[src/rtl/hazard_ctrl_if.sv]
// Decode/EX-side control bundle between the core datapath and hazard_ctrl.
// The master is the core and drives decode info and redirect. The slave is hazard_ctrl and returns the pipeline controls.
interface hazard_ctrl_if;
  logic        id_valid;
  logic [4:0]  id_rs1;
  logic [4:0]  id_rs2;
  logic        id_use_rs1;
  logic        id_use_rs2;
  logic [4:0]  id_rd;
  logic        id_reg_write;
  logic        ex_redirect;
  logic        stall;
  logic        bubble;
  logic        squash;
  logic [31:0] busy;
  logic [15:0] stall_count;

  modport master (
    output id_valid, id_rs1, id_rs2, id_use_rs1, id_use_rs2, id_rd, id_reg_write, ex_redirect,
    input  stall, bubble, squash, busy, stall_count
  );

  modport slave (
    input  id_valid, id_rs1, id_rs2, id_use_rs1, id_use_rs2, id_rd, id_reg_write, ex_redirect,
    output stall, bubble, squash, busy, stall_count
  );
endinterface

[src/rtl/hazard_ctrl.sv]
// Pipeline sequencing controller: write scoreboard, RAW stall, redirect squash.
// Optional macro HAZARD_WB_BYPASS_EN: the WB entry is not counted as a hazard because the register file writes before it reads.
module hazard_ctrl #(
  parameter int DEPTH         = 3,
  parameter int SQUASH_CYCLES = 1
) (
  input  logic          clk,
  input  logic          rst,
  hazard_ctrl_if.slave  hz_if
);

  typedef enum logic [0:0] {
    ST_RUN   = 1'b0,
    ST_FLUSH = 1'b1
  } state_e;

  localparam logic [1:0] FCNT_RELOAD = (SQUASH_CYCLES > 0) ? 2'(SQUASH_CYCLES - 1) : 2'd0;
  localparam logic       HAS_FLUSH   = (SQUASH_CYCLES > 0);

`ifdef HAZARD_WB_BYPASS_EN
  localparam logic [DEPTH-1:0] HIT_MASK = {1'b0, {(DEPTH-1){1'b1}}};
`else
  localparam logic [DEPTH-1:0] HIT_MASK = {DEPTH{1'b1}};
`endif

  state_e          state_q, state_d;
  logic [1:0]      fcnt_q, fcnt_d;
  logic [DEPTH-1:0] vld_q, vld_d;
  logic [4:0]      rd_q [DEPTH];
  logic [4:0]      rd_d [DEPTH];
  logic [15:0]     stall_count_q, stall_count_d;

  logic            squash_s;
  logic            rs1_hit_s;
  logic            rs2_hit_s;
  logic            hazard_s;
  logic            stall_s;
  logic [31:0]     busy_s;

  // Source-operand match against in-flight writers
  always_comb begin
    rs1_hit_s = 1'b0;
    rs2_hit_s = 1'b0;
    for (int i = 0; i < DEPTH; i++) begin
      rs1_hit_s = rs1_hit_s | (HIT_MASK[i] & vld_q[i] & (rd_q[i] == hz_if.id_rs1));
      rs2_hit_s = rs2_hit_s | (HIT_MASK[i] & vld_q[i] & (rd_q[i] == hz_if.id_rs2));
    end
  end

  assign hazard_s = hz_if.id_valid & ~squash_s &
                    ((hz_if.id_use_rs1 & (hz_if.id_rs1 != 5'd0) & rs1_hit_s) |
                     (hz_if.id_use_rs2 & (hz_if.id_rs2 != 5'd0) & rs2_hit_s));
  assign stall_s  = hazard_s & ~squash_s;

  // Redirect sequencing: squash the redirect cycle plus the fetch-latency shadow
  always_comb begin
    state_d  = state_q;
    fcnt_d   = fcnt_q;
    squash_s = 1'b0;
    case (state_q)
      ST_RUN: begin
        if (hz_if.ex_redirect) begin
          squash_s = 1'b1;
          if (HAS_FLUSH) begin
            state_d = ST_FLUSH;
            fcnt_d  = FCNT_RELOAD;
          end else begin
            state_d = ST_RUN;
            fcnt_d  = 2'd0;
          end
        end else begin
          state_d = ST_RUN;
        end
      end
      ST_FLUSH: begin
        squash_s = 1'b1;
        if (hz_if.ex_redirect) begin
          fcnt_d = FCNT_RELOAD;
        end else if (fcnt_q == 2'd0) begin
          state_d = ST_RUN;
        end else begin
          fcnt_d = fcnt_q - 2'd1;
        end
      end
      default: begin
        state_d = ST_RUN;
        fcnt_d  = 2'd0;
      end
    endcase
  end

  // Scoreboard shift; a stalled, squashed or wrong-path decode enters EX as a bubble
  always_comb begin
    vld_d    = '0;
    vld_d[0] = hz_if.id_valid & hz_if.id_reg_write & (hz_if.id_rd != 5'd0) &
               ~stall_s & ~squash_s;
    rd_d[0]  = hz_if.id_rd;
    for (int i = 1; i < DEPTH; i++) begin
      vld_d[i] = vld_q[i-1];
      rd_d[i]  = rd_q[i-1];
    end
  end

  // Pending-write vector; x0 never reported
  always_comb begin
    busy_s = 32'd0;
    for (int i = 0; i < DEPTH; i++) begin
      busy_s = busy_s | ({31'd0, vld_q[i]} << rd_q[i]);
    end
    busy_s[0] = 1'b0;
  end

  // Saturating stall counter
  always_comb begin
    if (stall_s && (stall_count_q != 16'hFFFF)) begin
      stall_count_d = stall_count_q + 16'd1;
    end else begin
      stall_count_d = stall_count_q;
    end
  end

  // State registers
  always_ff @(posedge clk or posedge rst) begin
    if (rst) begin
      state_q       <= ST_RUN;
      fcnt_q        <= 2'd0;
      vld_q         <= '0;
      stall_count_q <= 16'd0;
      for (int i = 0; i < DEPTH; i++) begin
        rd_q[i] <= 5'd0;
      end
    end else begin
      state_q       <= state_d;
      fcnt_q        <= fcnt_d;
      vld_q         <= vld_d;
      stall_count_q <= stall_count_d;
      for (int i = 0; i < DEPTH; i++) begin
        rd_q[i] <= rd_d[i];
      end
    end
  end

  assign hz_if.stall       = stall_s;
  assign hz_if.bubble      = stall_s | squash_s;
  assign hz_if.squash      = squash_s;
  assign hz_if.busy        = busy_s;
  assign hz_if.stall_count = stall_count_q;

endmodule

[src/flat_wrapper.sv]
// flat-port wrapper written by rule: the top's interface ports become plain ports
module hazard_ctrl_flat 
#(
  parameter int DEPTH         = 3,
  parameter int SQUASH_CYCLES = 1
)
  (clk, rst, hz_if_id_valid, hz_if_id_rs1, hz_if_id_rs2, hz_if_id_use_rs1, hz_if_id_use_rs2, hz_if_id_rd, hz_if_id_reg_write, hz_if_ex_redirect, hz_if_stall, hz_if_bubble, hz_if_squash, hz_if_busy, hz_if_stall_count);
  hazard_ctrl_if hz_if_i ();
  input  logic clk;
  input  logic rst;
  input wire logic [$bits(hz_if_i.id_valid)-1:0] hz_if_id_valid;
  input wire logic [$bits(hz_if_i.id_rs1)-1:0] hz_if_id_rs1;
  input wire logic [$bits(hz_if_i.id_rs2)-1:0] hz_if_id_rs2;
  input wire logic [$bits(hz_if_i.id_use_rs1)-1:0] hz_if_id_use_rs1;
  input wire logic [$bits(hz_if_i.id_use_rs2)-1:0] hz_if_id_use_rs2;
  input wire logic [$bits(hz_if_i.id_rd)-1:0] hz_if_id_rd;
  input wire logic [$bits(hz_if_i.id_reg_write)-1:0] hz_if_id_reg_write;
  input wire logic [$bits(hz_if_i.ex_redirect)-1:0] hz_if_ex_redirect;
  output wire logic [$bits(hz_if_i.stall)-1:0] hz_if_stall;
  output wire logic [$bits(hz_if_i.bubble)-1:0] hz_if_bubble;
  output wire logic [$bits(hz_if_i.squash)-1:0] hz_if_squash;
  output wire logic [$bits(hz_if_i.busy)-1:0] hz_if_busy;
  output wire logic [$bits(hz_if_i.stall_count)-1:0] hz_if_stall_count;
  assign hz_if_i.id_valid = hz_if_id_valid;
  assign hz_if_i.id_rs1 = hz_if_id_rs1;
  assign hz_if_i.id_rs2 = hz_if_id_rs2;
  assign hz_if_i.id_use_rs1 = hz_if_id_use_rs1;
  assign hz_if_i.id_use_rs2 = hz_if_id_use_rs2;
  assign hz_if_i.id_rd = hz_if_id_rd;
  assign hz_if_i.id_reg_write = hz_if_id_reg_write;
  assign hz_if_i.ex_redirect = hz_if_ex_redirect;
  assign hz_if_stall = hz_if_i.stall;
  assign hz_if_bubble = hz_if_i.bubble;
  assign hz_if_squash = hz_if_i.squash;
  assign hz_if_busy = hz_if_i.busy;
  assign hz_if_stall_count = hz_if_i.stall_count;
  hazard_ctrl #(.DEPTH(DEPTH), .SQUASH_CYCLES(SQUASH_CYCLES)) u_core (.clk(clk), .rst(rst), .hz_if(hz_if_i));
endmodule
[config.mk]
export PLATFORM = ihp-sg13g2
export DESIGN_NAME = hazard_ctrl_flat
export DESIGN_NICKNAME = d
export VERILOG_FILES = /design/src/rtl/hazard_ctrl_if.sv /design/src/rtl/hazard_ctrl.sv /design/src/flat_wrapper.sv
export SDC_FILE = /design/constraint.sdc
export NUM_CORES = 1
export LEC_CHECK = 0
export BUFFER_PORTS_ARGS = -buffer_cell sg13g2_buf_2
export CORE_ASPECT_RATIO = 0.6
export CORE_UTILIZATION = 55
export DETAILED_ROUTE_END_ITERATION = 7
export PLACE_DENSITY_LB_ADDON = 0.2
export SLEW_MARGIN = 5
export SYNTH_ARGS = -nofsm -noshare
export SYNTH_HDL_FRONTEND = slang
export SYNTH_SLANG_ARGS = --single-unit
export TNS_END_PERCENT = 1
[constraint.sdc]
create_clock -name clk -period 1.55 [get_ports clk]
set_input_delay 0.2325 -clock clk [delete_from_list [all_inputs] [get_ports clk]]
set_output_delay 0.2325 -clock clk [all_outputs]
set_load 0.005 [all_outputs]
Word level (Yosys, flattened, before mapping)
Cells that the tools add are included.

cells by class
  add/subtract/negate cells = 2
  eq/ne operators = 9
  shift operators = 3
  muxes and demuxes = 9
  bitwise operators = 28
  reduce and logical (&&, ||, !) cells = 6

operators by type and width
  kind                                              number
  left shift 1 x 5 -> 32 bit                        3
  bitwise OR 32 bit                                 2
  equality test 5 bit                               6
  bitwise AND 1 bit                                 17
  adder 16 x 1 -> 16 bit, second input constant     1
  inequality test 16 bit, second input constant     1
  nonzero test 5 bit                                3
  2-to-1 mux 2 bit                                  3
  bitwise OR 1 bit                                  6
  one-hot mux 1 bit (2 select lines)                2
  one-hot mux 2 bit (2 select lines)                1
  2-to-1 mux 1 bit                                  3
  inequality test 3 bit, second input constant      1
  NOT 1 bit                                         3
  logical NOT 2 bit                                 1
  inequality test 2 bit, second input constant      1
  AND reduction 2 bit                               1
  subtractor 2 x 1 -> 2 bit, second input constant  1
  logical AND 1 bit                                 1

word-level totals
  register bits after elaboration = 37
  logic and storage cells = 64

Depth between registers and ports, before layout
Gate-level depths: netlist of the first run.

  depth in word-level cells = 11
  gate-level depth with buffers = 8
  depth with buffers taken out = 6

Worst setup path before layout of the first run
OpenSTA, ideal clock, no wires.

  kind = register to register
  start = register u_core.rd_q, in the netlist u_core.rd_d[8]
  end = register u_core.stall_count_q[12], in the netlist u_core.hz_if.stall_count[12]
  library setup time = 124 ps
  arrival time = 1228 ps
  setup slack = 199 ps
  stages on the path, launching flop included = 9
  buffers on the path = 2
  clock period less this slack = 1351 ps
  cell sequence = dfrbpq_1 -> buf_8 -> xor2_1 -> nor4_2 -> nand3_1 -> a221oi_1 -> buf_4 -> o21ai_1 -> xnor2_1

between the ends
  word-level cells in the longest chain between the ends = 9
  elaborated cells between the ends (all ways) = 14
  classes of those cells = 2 x eq/ne; 11 x bitwise; 1 x reduce/logical

ends and longest elaborated chain
  what                                              RTL line                              RTL
  from (decl)                                       hazard_ctrl.sv:29                     logic [4:0] rd_q [DEPTH];
  from (signal, indexed assignment)                 hazard_ctrl.sv:138                    rd_q[i] <= rd_d[i];
  equality test 5 bit (on tied branches)            hazard_ctrl.sv:45, hazard_ctrl.sv:46
  bitwise AND 1 bit (on tied branches)              hazard_ctrl.sv:45, hazard_ctrl.sv:46
  bitwise OR 1 bit (on tied branches) (2 in a row)  hazard_ctrl.sv:45, hazard_ctrl.sv:46
  bitwise AND 1 bit (on tied branches)              hazard_ctrl.sv:51, hazard_ctrl.sv:52
  bitwise OR 1 bit *                                hazard_ctrl.sv:51                     ((hz_if.id_use_rs1 & (hz_if.id_rs1 != 5'd0) & rs1_hit_s) |
  bitwise AND 1 bit *                               hazard_ctrl.sv:50                     assign hazard_s = hz_if.id_valid & ~squash_s &
  bitwise AND 1 bit *                               hazard_ctrl.sv:53                     assign stall_s = hazard_s & ~squash_s;
  logical AND 1 bit *                               hazard_ctrl.sv:115                    if (stall_s && (stall_count_q != 16'hFFFF)) begin
  to (signal assigned)                              hazard_ctrl.sv:136                    stall_count_q <= stall_count_d;
  to (decl)                                         hazard_ctrl.sv:31                     logic [15:0] stall_count_q, stall_count_d;

Every way passes the cells marked *; elsewhere a longest branch is shown, timed or not.
A chain may end at the register's enable or synchronous reset.

Worst setup path after layout of the first run
  start = register u_core.rd_q, in the netlist u_core.rd_d[8]
  end = output hz_if_bubble

between the ends
  word-level cells in the longest chain between the ends = 9
  elaborated cells between the ends (all ways) = 14
  classes of those cells = 2 x eq/ne; 12 x bitwise

ends and longest elaborated chain
  what                                              RTL line                              RTL
  equality test 5 bit (on tied branches)            hazard_ctrl.sv:45, hazard_ctrl.sv:46
  bitwise AND 1 bit (on tied branches)              hazard_ctrl.sv:45, hazard_ctrl.sv:46
  bitwise OR 1 bit (on tied branches) (2 in a row)  hazard_ctrl.sv:45, hazard_ctrl.sv:46
  bitwise AND 1 bit (on tied branches)              hazard_ctrl.sv:51, hazard_ctrl.sv:52
  bitwise OR 1 bit *                                hazard_ctrl.sv:51
  bitwise AND 1 bit *                               hazard_ctrl.sv:50
  bitwise AND 1 bit *                               hazard_ctrl.sv:53
  bitwise OR 1 bit *                                hazard_ctrl.sv:144                    assign hz_if.bubble = stall_s | squash_s;
  to (decl)                                         flat_wrapper.sv:20                    output wire logic [$bits(hz_if_i.bubble)-1:0] hz_if_bubble;

Marked as above.

==> reports/qor.yml, run 1 <==
crit_arrival_ns: 1.26
utilization: 0.686
skew_ns: 0.00708
ys_seq_area_frac: 0.389
vias: 2546
fmax_mhz: 668
synth-simple-area-share: 0.300
cts_hold_buf: 0
cts-root-buf: "buf_4"
place.port_buffers: 71
nNetsFinal: 433
final_common_cell: "buf_2"
drt-initial-drc-count: 111
powerDensity_nw_per_um2: 352
yosysWarnings: 1
core_region_area_um2: 8070
syn_area_per_cell_um2: 14.7
drc: 0
grt_max_degree: 9
crit_top_cell: "a21o_1"
reg2reg_slack_ns: 0.11
peakVddDrop_v: 0.00482
finalMaxSlewViolations: 0
clkLatencyLatePin_ns: 0.22
syn_inst: 316
grt_pass1_vias: 2584
dieWidth_um: 154
crit_required_ns: 1.32
grt_usage: 0.0910
routedWlPerCell_um: 26.4
cts.sink_count: 37
min_from: "hz_if_id_rd[4]"
overflow: 0
wirelength_metal2_mm: 5.18
synth-xor-area-share: 0.134
rr_worst_depth: 7
clk_path_buf_depth: 2
setup_viol: 0
period_share: 0.966
syn_to_final_growth_pct: 18.7
synthFlopType: "dfrbpq_1"
critical_path_class: "register to primary output"
synth_comb_area_leader: "simple AND/OR/NAND/NOR gates"
stdcell_count: 412
leakage_uw: 0.186
seq_area_um2: 1840
ios: 73
slowest_delay_ns: 0.22
multi_input_area_um2: 2680
syn-cell-area_um2: 4660
synth.mux.area_fraction: 0.00390
cts_tree: "built"
clkTransAtPathRegs_ns: 0.04
fillers: 423
synth_cell_type_count: 31
hold_end: "u_core.rd_d[9]"
worst_setup_path_start_kind: "register"
maxCapViolCount: 0
top_layer_used: "Metal5"
hp-class: "input port to register"
hold_violations: 0
start_util: 0.578
placed_cells: 389
cts_made_buffers: 9
drv_fanout: 0
dieArea_um2: 16400
ys_ff_latch: 37
reg2reg_to: "u_core.hz_if.stall_count[12]"
drive_gt1_frac: 0.262
slew_headroom: 0.813
dr.pass1.iters: 4
rr_startpoint: "u_core.rd_d[2]"
synth_area_leader_cell: "dfrbpq_1"
rsz0062_at_grt: "yes"
wl_metal3_mm: 5.26
dp_hpwl_mm: 8.59
dr_wl_metal4_um: 279
critPathSlowestCell: "dfrbpq_1"
fin_area_um2: 5530
antenna_found_initial: 0
holdPathStages: 1
ant_nets: 0
synth-compound-area-share: 0.131
worstMarginPinSlew_ns: 0.469
synth_top_area_frac: 0.389
drt_wl_total_mm: 10.9
htreeDepth: 3
status: "complete, no violations"
crit_chain: "xor2_1, nor4_2, nand3_1, a21o_1, nand2_2, a21o_1, buf_2"
placementRows: 18
die_y_um: 106
viasPerCell: 6.18
antenna_cells: 0
synth_fp_nets: 338
grt_pass1_wl_mm: 16.9
cp_max_fo: 3
cp-end-kind: "primary output"
dpl_cell_area_um2: 5250
taps: 0
mostFrequentLayoutCells: "74 x buf_2, 68 x nand2_1, 33 x a22oi_1, 24 x xor2_1, 24 x dfrbpq_1"
place.gp.congestion: 0.521
period_needed_ns: 1.50
synthTopCellsByArea: "dfrbpq_1 39%, nand2_1 11%, a22oi_1 7.7%"
critical path, delay by kind of cell, from the launching register on:
| kind | cells | cell delay (ns) |
|---|---|---|
| buffers and inverters | 1 | 0.08 |
| AO/OA/AOI/OAI | 2 | 0.29 |
| AND/OR/NAND/NOR | 3 | 0.32 |
| flip-flops | 1 | 0.22 |
| XOR/XNOR | 1 | 0.13 |
metal layers:
metal,vias to the layer above,global-route usage
Metal1,1302,-
Metal2,1154,0.205
Metal3,77,0.159
Metal4,13,0.000587
Metal5,-,0.00455
synthesized netlist by cell type, types with 2 or more instances:
master    count
a21o_1        4
a21oi_1       3
a221oi_1      2
a22oi_1      33
and2_1       16
and4_1        5
buf_1         4
buf_2         2
buf_4         3
buf_8         3
dfrbpq_1     37
inv_1         5
nand2_1      69
nand2b_1     11
nand3_1       2
nor2_1       22
nor2b_1       9
nor3_1        7
nor4_1        3
nor4_2        5
o21ai_1      16
or2_1         4
or4_1         2
xnor2_1      19
xor2_1       24
how the worst max path moves through the flow:
stage	endpoint	cells after the start	slack, ns	from
CTS	hz_if_bubble	7	0.0002	u_core.rd_d[1]
finish	hz_if_bubble	7	0.05	u_core.rd_d[8]
detailed placement	u_core.hz_if.stall_count[11]	8	0.03	hz_if_id_rs1[4]
global route	hz_if_bubble	7	-0.05	u_core.rd_d[4]
global placement	u_core.hz_if.stall_count[2]	8	0.06	hz_if_id_rs1[4]
floorplan	u_core.hz_if.stall_count[12]	8	0.20	u_core.rd_d[8]
kinds of logic (layout without fill, tap and decap cells):
| group | after synthesis | after routing |
|---|---|---|
| xor gates and xnor gates | 43 | 43 |
| and+or+nand+nor | 159 | 159 |
| DFF | 37 | 37 |
| buffers and inverters | 17 | 113 |
| other | 1 | 1 |
| muxes | 1 | 1 |
| AOI/OAI and AO/OA | 58 | 58 |
registers in the layout, indices dropped and copies added (netlist names):
| signal | count |
|---|---|
| u_core.vld_q | 3 |
| u_core.state_q | 1 |
| u_core.hz_if.stall_count | 16 |
| u_core.fcnt_q | 2 |
| u_core.rd_d | 10 |
| u_core.rd_q | 5 |
power by group:
group	internal, uW	switching (uW)
Clock	219	223
Combinational	69.9	101
Sequential	1310	26.2
Total	1590	350
what timing repair did:
action | CTS | global route
endpoints found under the hold margin | 0 | 0
pin swaps | 1 | 13
setup buffers | 0 | 11
resized for setup | 9 | 11
gates cloned | 0 | 0
setup endpoints to repair | 2 | 20
final cells by class:
type                            count  share of cell area
Clock buffer                        9              0.0236
Timing Repair Buffer               96               0.150
Tie cell                            1             0.00131
Clock inverter                      3             0.00295
Inverter                            5             0.00492
Multi-Input combinational cell    261               0.485
Sequential cell                    37               0.332
through the flow:
step	total power [uW]	worst slack, ns	hold WS, ns	TNS [ns]
detailed placement	1500	0.0299	0.246	0
global route	2010	-0.0468	0.0832	-0.187
CTS	1940	0.000166	0.102	0
global placement	1490	0.0647	0.251	0
floorplan	1440	0.199	0.192	0
finish	1940	0.0532	0.111	0
No activity file was read; power rests on OpenSTA's default activity.
==> inputs of run 2 (changes only) <==
- SETUP_SLACK_MARGIN: not set -> 0.2
==> run 2 against run 1 <==
  * Routed wire length rose by 3.8%
  * Setup slack improved by 0.014 ns
  * Clock power barely moved
  * Global-route usage is 0.28 points higher
  * Utilization increased by 2.7 points
  * Combinational power rose by 8%
  * Clock skew grew 0.00052 ns
  * Sequential power about the same
  * Critical path type unchanged
  * Largest cell class unchanged
  * Power grew 0.54%
  * Flip-flop and latch count unchanged
  * Sequential share of layout area shrank 1.1 points
==> reports/qor.yml, run 2 (same netlist as run 1, synthesis figures left out) <==
drt_wl_total_mm: 11.3  # was 10.9 mm
status: "complete, no violations"  # unchanged
clk_path_buf_depth: 2  # unchanged
grt_pass1_wl_mm: 17.2  # was 16.9 mm
htreeDepth: 3  # unchanged
holdPathStages: 1  # unchanged
ant_nets: 0  # unchanged
period_share: 0.957  # was 0.966
cts-root-buf: "buf_4"  # unchanged
core_region_area_um2: 8070  # unchanged
peakVddDrop_v: 0.00316  # was 0.00482 V
drv_fanout: 0  # unchanged
hold_violations: 0  # unchanged
skew_ns: 0.00760  # was 0.00708 ns
period_needed_ns: 1.48  # was 1.50 ns
cts_made_buffers: 9  # unchanged
dr.pass1.iters: 4  # unchanged
dieArea_um2: 16400  # unchanged
worstMarginPinSlew_ns: 0.416  # was 0.469 ns
slew_headroom: 0.834  # was 0.813
clkLatencyLatePin_ns: 0.22  # about the same
wl_metal3_mm: 5.49  # was 5.26 mm
overflow: 0  # unchanged
grt_max_degree: 9  # unchanged
final_common_cell: "buf_2"  # unchanged
critical_path_class: "register to primary output"  # unchanged
taps: 0  # unchanged
dp_hpwl_mm: 8.62  # was 8.59 mm
total_power_uw: 1960  # was 1940 uW
grt_usage: 0.0938  # was 0.0910
ios: 73  # unchanged
dieWidth_um: 154  # unchanged
rr_worst_depth: 7  # unchanged
rsz0062_at_grt: "yes"  # unchanged
crit_required_ns: 1.32  # about the same
drt-initial-drc-count: 150  # was 111
routedWlPerCell_um: 26.7  # was 26.4 um
powerDensity_nw_per_um2: 340  # was 352 nW/um^2
cp_max_fo: 6  # was 3
syn_to_final_growth_pct: 23.3  # was 18.7%
top_layer_used: "Metal5"  # unchanged
crit_arrival_ns: 1.25  # was 1.26 ns
dr_wl_metal4_um: 482  # was 279 um
min_from: "hz_if_id_rd[0]"  # was hz_if_id_rd[4]
viasPerCell: 6.07  # was 6.18
leakage_uw: 0.176  # was 0.186 uW
vias: 2568  # was 2546
reg2reg_slack_ns: 0.11  # about the same
cts_hold_buf: 0  # unchanged
finalMaxSlewViolations: 0  # unchanged
hold_end: "u_core.rd_d[5]"  # was u_core.rd_d[9]
place.port_buffers: 71  # unchanged
place.gp.congestion: 0.538  # was 0.521
wirelength_metal2_mm: 5.23  # was 5.18 mm
antenna_found_initial: 0  # unchanged
setup_viol: 0  # unchanged
largest_reg_flops: 16  # unchanged
drc: 0  # unchanged
start_util: 0.578  # unchanged
worst_setup_path_start_kind: "register"  # unchanged
clkTransAtPathRegs_ns: 0.05  # was 0.04 ns
placementRows: 18  # unchanged
hp-class: "input port to register"  # unchanged
cp-end-kind: "primary output"  # unchanged
holdWs_ns: 0.103  # was 0.111 ns
rr_startpoint: "u_core.hz_if.stall_count[3]"  # was u_core.rd_d[2]
antenna_cells: 0  # unchanged
fmax_mhz: 674  # was 668 MHz
reg2reg_to: "u_core.hz_if.stall_count[14]"  # was u_core.hz_if.stall_count[12]
mostFrequentLayoutCells: "74 x buf_2, 68 x nand2_1, 33 x a22oi_1, 31 x buf_1, 24 x xor2_1"  # was 74 x buf_2, 68 x nand2_1, 33 x a22oi_1, 24 x xor2_1, 24 x dfrbpq_1
cts_tree: "built"  # unchanged
die_y_um: 106  # unchanged
maxCapViolCount: 0  # unchanged
nNetsFinal: 444  # was 433
cts.sink_count: 37  # unchanged
grt_pass1_vias: 2660  # was 2584
drive_gt1_frac: 0.326  # was 0.262
fin_tns_setup_ns: 0  # unchanged
-- run 2: cell count changes in the layout (fill, tap and decap cells not counted), moves of 2 or more --
cell / previous run / this run
dfrbpq_1: 24 / 20
nor2_1: 22 / 6
nor2b_2: 1 / 3
nor2b_1: 8 / 6
nor3_2: 1 / 6
nor3_1: 6 / 1
buf_1: 22 / 31
dfrbpq_2: 13 / 17
nor2_2: 0 / 16
-- run 2: how the worst max path moves through the flow --
stage	from	end	cells after the start
floorplan	u_core.rd_d[9]	u_core.hz_if.stall_count[12]	8
global placement	hz_if_id_rs2[0]	u_core.hz_if.stall_count[8]	8
detailed placement	hz_if_id_rs2[4]	u_core.hz_if.stall_count[10]	8
CTS	u_core.rd_d[7]	hz_if_bubble	7
global route	u_core.rd_d[8]	hz_if_bubble	7
finish	u_core.rd_d[8]	hz_if_bubble	7
-- run 2: power breakdown --
part / total [uW] / internal, uW / switching, uW
logic: 185 / 74.6 / 110
registers: 1330 / 1310 / 22.7
clock network: 440 / 218 / 221
-- run 2: what timing repair did --
| action | 4_1_cts | 5_1_grt |
|---|---|---|
| cloned | 0 | 0 |
| pin swaps | 8 | 36 |
| resized for setup | 15 | 39 |
| setup endpoints to repair | 43 | 49 |
| setup buffers | 13 | 6 |
-- run 2: layout make-up --
class / instances / area [um^2]
Fill cell: 404 / 2320
Sequential cell: 37 / 1840
Timing Repair Buffer: 107 / 934
Multi-Input combinational cell: 261 / 2790
Clock buffer: 9 / 131
Inverter: 5 / 27.2
Tie cell: 1 / 7.26
Clock inverter: 3 / 16.3
-- run 2: per-stage QoR --
stage | util | std cells | setup slack, ns | area [um^2]
6_report | 0.712 | 423 | 0.0673 | 5750
5_1_grt | 0.712 | 423 | -0.0292 | 5750
4_1_cts | 0.687 | 417 | 0.0560 | 5540
2_1_floorplan | - | 316 | 0.200 | 4660
3_5_place_dp | 0.653 | 392 | 0.0184 | 5270
3_3_place_gp | 0.653 | 392 | 0.0899 | 5270
-- run 2: worst max-delay path, cell delays in order, from the launching register on --
cell      delay [ns]
dfrbpq_2        0.22
xor2_1          0.12
nor4_2          0.15
nand3_1         0.12
a21o_2          0.19
nand2_2         0.05
a21o_1          0.10
buf_2           0.08
-- run 2: per-layer routing --
metal   global-route usage  vias to the layer above
Metal1                   -                     1329
Metal2               0.208                     1144
Metal3               0.168                       89
Metal4             0.00147                        6
Metal5             0.00238                        -
==> inputs of run 3 (changes only) <==
--- a/constraint.sdc
+++ b/constraint.sdc
@@ -3,2 +3,2 @@
 set_output_delay 0.2325 -clock clk [all_outputs]
-set_load 0.005 [all_outputs]
+set_load 0.05 [all_outputs]
==> run 3 against run 2 <==
  * The flow now finishes with violations (negative setup slack)
  * Sequential share of layout area decreased by 0.56 points
  * Clock power increased by 6.8%
  * Via count increased by 4.1%
  * Cell area increased by 1.8%
  * Clock skew increased by 0.0024 ns
  * Combinational power increased by 12%
  * Global-route usage increased by 0.24 points
  * Critical endpoint unchanged
==> reports/qor.yml, run 3 (same netlist as run 1, synthesis figures left out) <==
cts_made_buffers: 9  # unchanged
drive_gt1_frac: 0.318  # was 0.326
clkLatencyLatePin_ns: 0.22  # about the same
min_from: "hz_if_id_rd[1]"  # was hz_if_id_rd[0]
rsz0062_at_grt: "yes"  # unchanged
dpl_cell_area_um2: 5330  # was 5270 um^2
vias: 2673  # was 2568
drt-initial-drc-count: 174  # was 150
ios: 73  # unchanged
fmax_mhz: 642  # was 674 MHz
drt_wl_total_mm: 11.8  # was 11.3 mm
dr_wl_metal4_um: 453  # was 482 um
cts.sink_count: 37  # unchanged
drv_fanout: 0  # unchanged
start_util: 0.578  # unchanged
peakVddDrop_v: 0.00511  # was 0.00316 V
place.port_buffers: 71  # unchanged
worstSetupPathDepth: 7  # unchanged
antenna_cells: 0  # unchanged
fin_area_um2: 5850  # was 5750 um^2
taps: 0  # unchanged
holdPathStages: 1  # unchanged
pwr-share-clk: 0.234  # was 0.225
dr.pass1.iters: 4  # unchanged
hold_violations: 0  # unchanged
worst_setup_path_start_kind: "register"  # unchanged
dp_hpwl_mm: 9.10  # was 8.62 mm
cts_tree: "built"  # unchanged
htreeDepth: 3  # unchanged
dieWidth_um: 154  # unchanged
critical_path_class: "register to primary output"  # unchanged
intPower_uw: 1630  # was 1600 uW
overflow: 0  # unchanged
mostFrequentLayoutCells: "75 x buf_2, 66 x nand2_1, 38 x buf_1, 33 x a22oi_1, 24 x xor2_1"  # was 74 x buf_2, 68 x nand2_1, 33 x a22oi_1, 31 x buf_1, 24 x xor2_1
crit_required_ns: 1.32  # about the same
skew_ns: 0.00997  # was 0.00760 ns
crit_start: "u_core.rd_d[1]"  # was u_core.rd_d[8]
busiest_layer: "Metal2"  # unchanged
leakage_uw: 0.177  # was 0.176 uW
dieArea_um2: 16400  # unchanged
grt_pass1_wl_mm: 17.8  # was 17.2 mm
maxCapViolCount: 0  # unchanged
cp_top_family: "simple AND/OR/NAND/NOR gates"  # unchanged
crit_arrival_ns: 1.33  # was 1.25 ns
combPwrFrac: 0.103  # was 0.094
grt_usage: 0.0961  # was 0.0938
clkTransAtPathRegs_ns: 0.04  # was 0.05 ns
total_power_uw: 2010  # was 1960 uW
antenna_found_initial: 0  # unchanged
violations: "negative setup slack"
cp_max_fo: 3  # was 6
wl_metal3_mm: 5.56  # was 5.49 mm
cts_hold_buf: 0  # unchanged
critPathSlowestCell: "dfrbpq_1"  # was dfrbpq_2
setup_slack_ns: -0.00790  # was 0.0673 ns
viasPerCell: 6.16  # was 6.07
cp-end-kind: "primary output"  # unchanged
routedWlPerCell_um: 27.1  # was 26.7 um
fillers: 374  # was 404
grt_max_degree: 9  # unchanged
drc: 0  # unchanged
status: "finished with violations"  # was complete, no violations
clk_path_buf_depth: 2  # unchanged
setup_viol: 1  # was 0
powerDensity_nw_per_um2: 344  # was 340 nW/um^2
syn_to_final_growth_pct: 25.5  # was 23.3%
crit_chain: "xor2_1, nor4_2, nand3_1, a21o_2, nand2_2, a21o_1, buf_8"  # was xor2_1, nor4_2, nand3_1, a21o_2, nand2_2, a21o_1, buf_2
power_switching_uw: 376  # was 354 uW
rr_worst_depth: 10  # was 7
cts-root-buf: "buf_4"  # unchanged
p_sw_frac: 0.187  # was 0.181
rr_startpoint: "u_core.rd_q[0]"  # was u_core.hz_if.stall_count[3]
period_needed_ns: 1.56  # was 1.48 ns
ant_nets: 0  # unchanged
largest_reg_flops: 16  # unchanged
seqPwrFrac: 0.663  # was 0.681
grt_use_metal3: 0.167  # was 0.168
place.gp.congestion: 0.531  # was 0.538
placementRows: 18  # unchanged
period_share: 1.01  # was 0.957
slowest_delay_ns: 0.22  # about the same
nNetsFinal: 451  # was 444
die_y_um: 106  # unchanged
critPathBufInv: 1  # unchanged
metal2_usage: 0.223  # was 0.208
metal4_usage: 0  # was 0.00147
final_common_cell: "buf_2"  # unchanged
hp-class: "input port to register"  # unchanged
grt_pass1_vias: 2637  # was 2660
slew_headroom: 0.834  # about the same
core_region_area_um2: 8070  # unchanged
worstMarginPinSlew_ns: 0.417  # was 0.416 ns
wirelength_metal2_mm: 5.66  # was 5.23 mm
finalMaxSlewViolations: 0  # unchanged
## run 3: metal layers
layer | share of wire | vias to the layer above
Metal4 | 0.039 | 6
Metal2 | 0.48 | 1219
Metal3 | 0.47 | 107
Metal1 | - | 1341
Metal5 | 0.0068 | -
## run 3: cell type report
type / instances / area, um^2 / share of cell area
Clock buffer: 13 / 160 / 0.0273
Clock inverter: 3 / 16.3 / 0.00279
Inverter: 5 / 27.2 / 0.00465
Multi-Input combinational cell: 261 / 2770 / 0.473
Sequential cell: 37 / 1840 / 0.315
Tie cell: 1 / 7.26 / 0.00124
Timing Repair Buffer: 114 / 1030 / 0.176
## run 3: metrics by stage
stage,hold slack [ns],std cells,setup TNS [ns],util,worst slack (ns)
finish,0.102,434,-0.00790,0.725,-0.00790
detailed placement,0.257,397,-0.00352,0.661,-0.00352
CTS,0.0959,425,0,0.704,0.0415
global placement,0.251,397,0,0.661,0.0438
global route,0.0724,434,-0.501,0.725,-0.101
floorplan,0.192,316,0,-,0.113
## run 3: worst paths after layout
path                       slack, ns                     endpoint
max                           -0.008                 hz_if_bubble
min                             0.10               u_core.rd_d[6]
max reg2reg                     0.04  u_core.hz_if.stall_count[3]
min reg2reg                     0.26               u_core.rd_d[3]
max in group asynchronous       0.82               u_core.rd_q[3]
min in group asynchronous       0.44               u_core.state_q
## run 3: power by group through the flow
stage | logic, uW | clock network [uW] | registers [uW]
2_1_floorplan | 124 | 0 | 1330
3_3_place_gp | 175 | 0 | 1340
3_5_place_dp | 180 | 0 | 1340
4_1_cts | 192 | 476 | 1330
5_1_grt | 221 | 523 | 1330
6_report | 208 | 470 | 1330
## run 3: worst register-to-register path: stages, from the launching register on
cell	delay, ns
dfrbpq_2	0.21
xor2_1	0.12
nor4_2	0.16
a22oi_1	0.12
buf_1	0.09
buf_1	0.06
a221oi_1	0.20
buf_2	0.15
buf_2	0.10
o21ai_1	0.09
xnor2_1	0.09
## run 3: timing repair
action                     CTS  global route
setup endpoints to repair   48            49
pin swaps                    8            12
resized for setup           20            28
setup buffers               12             9
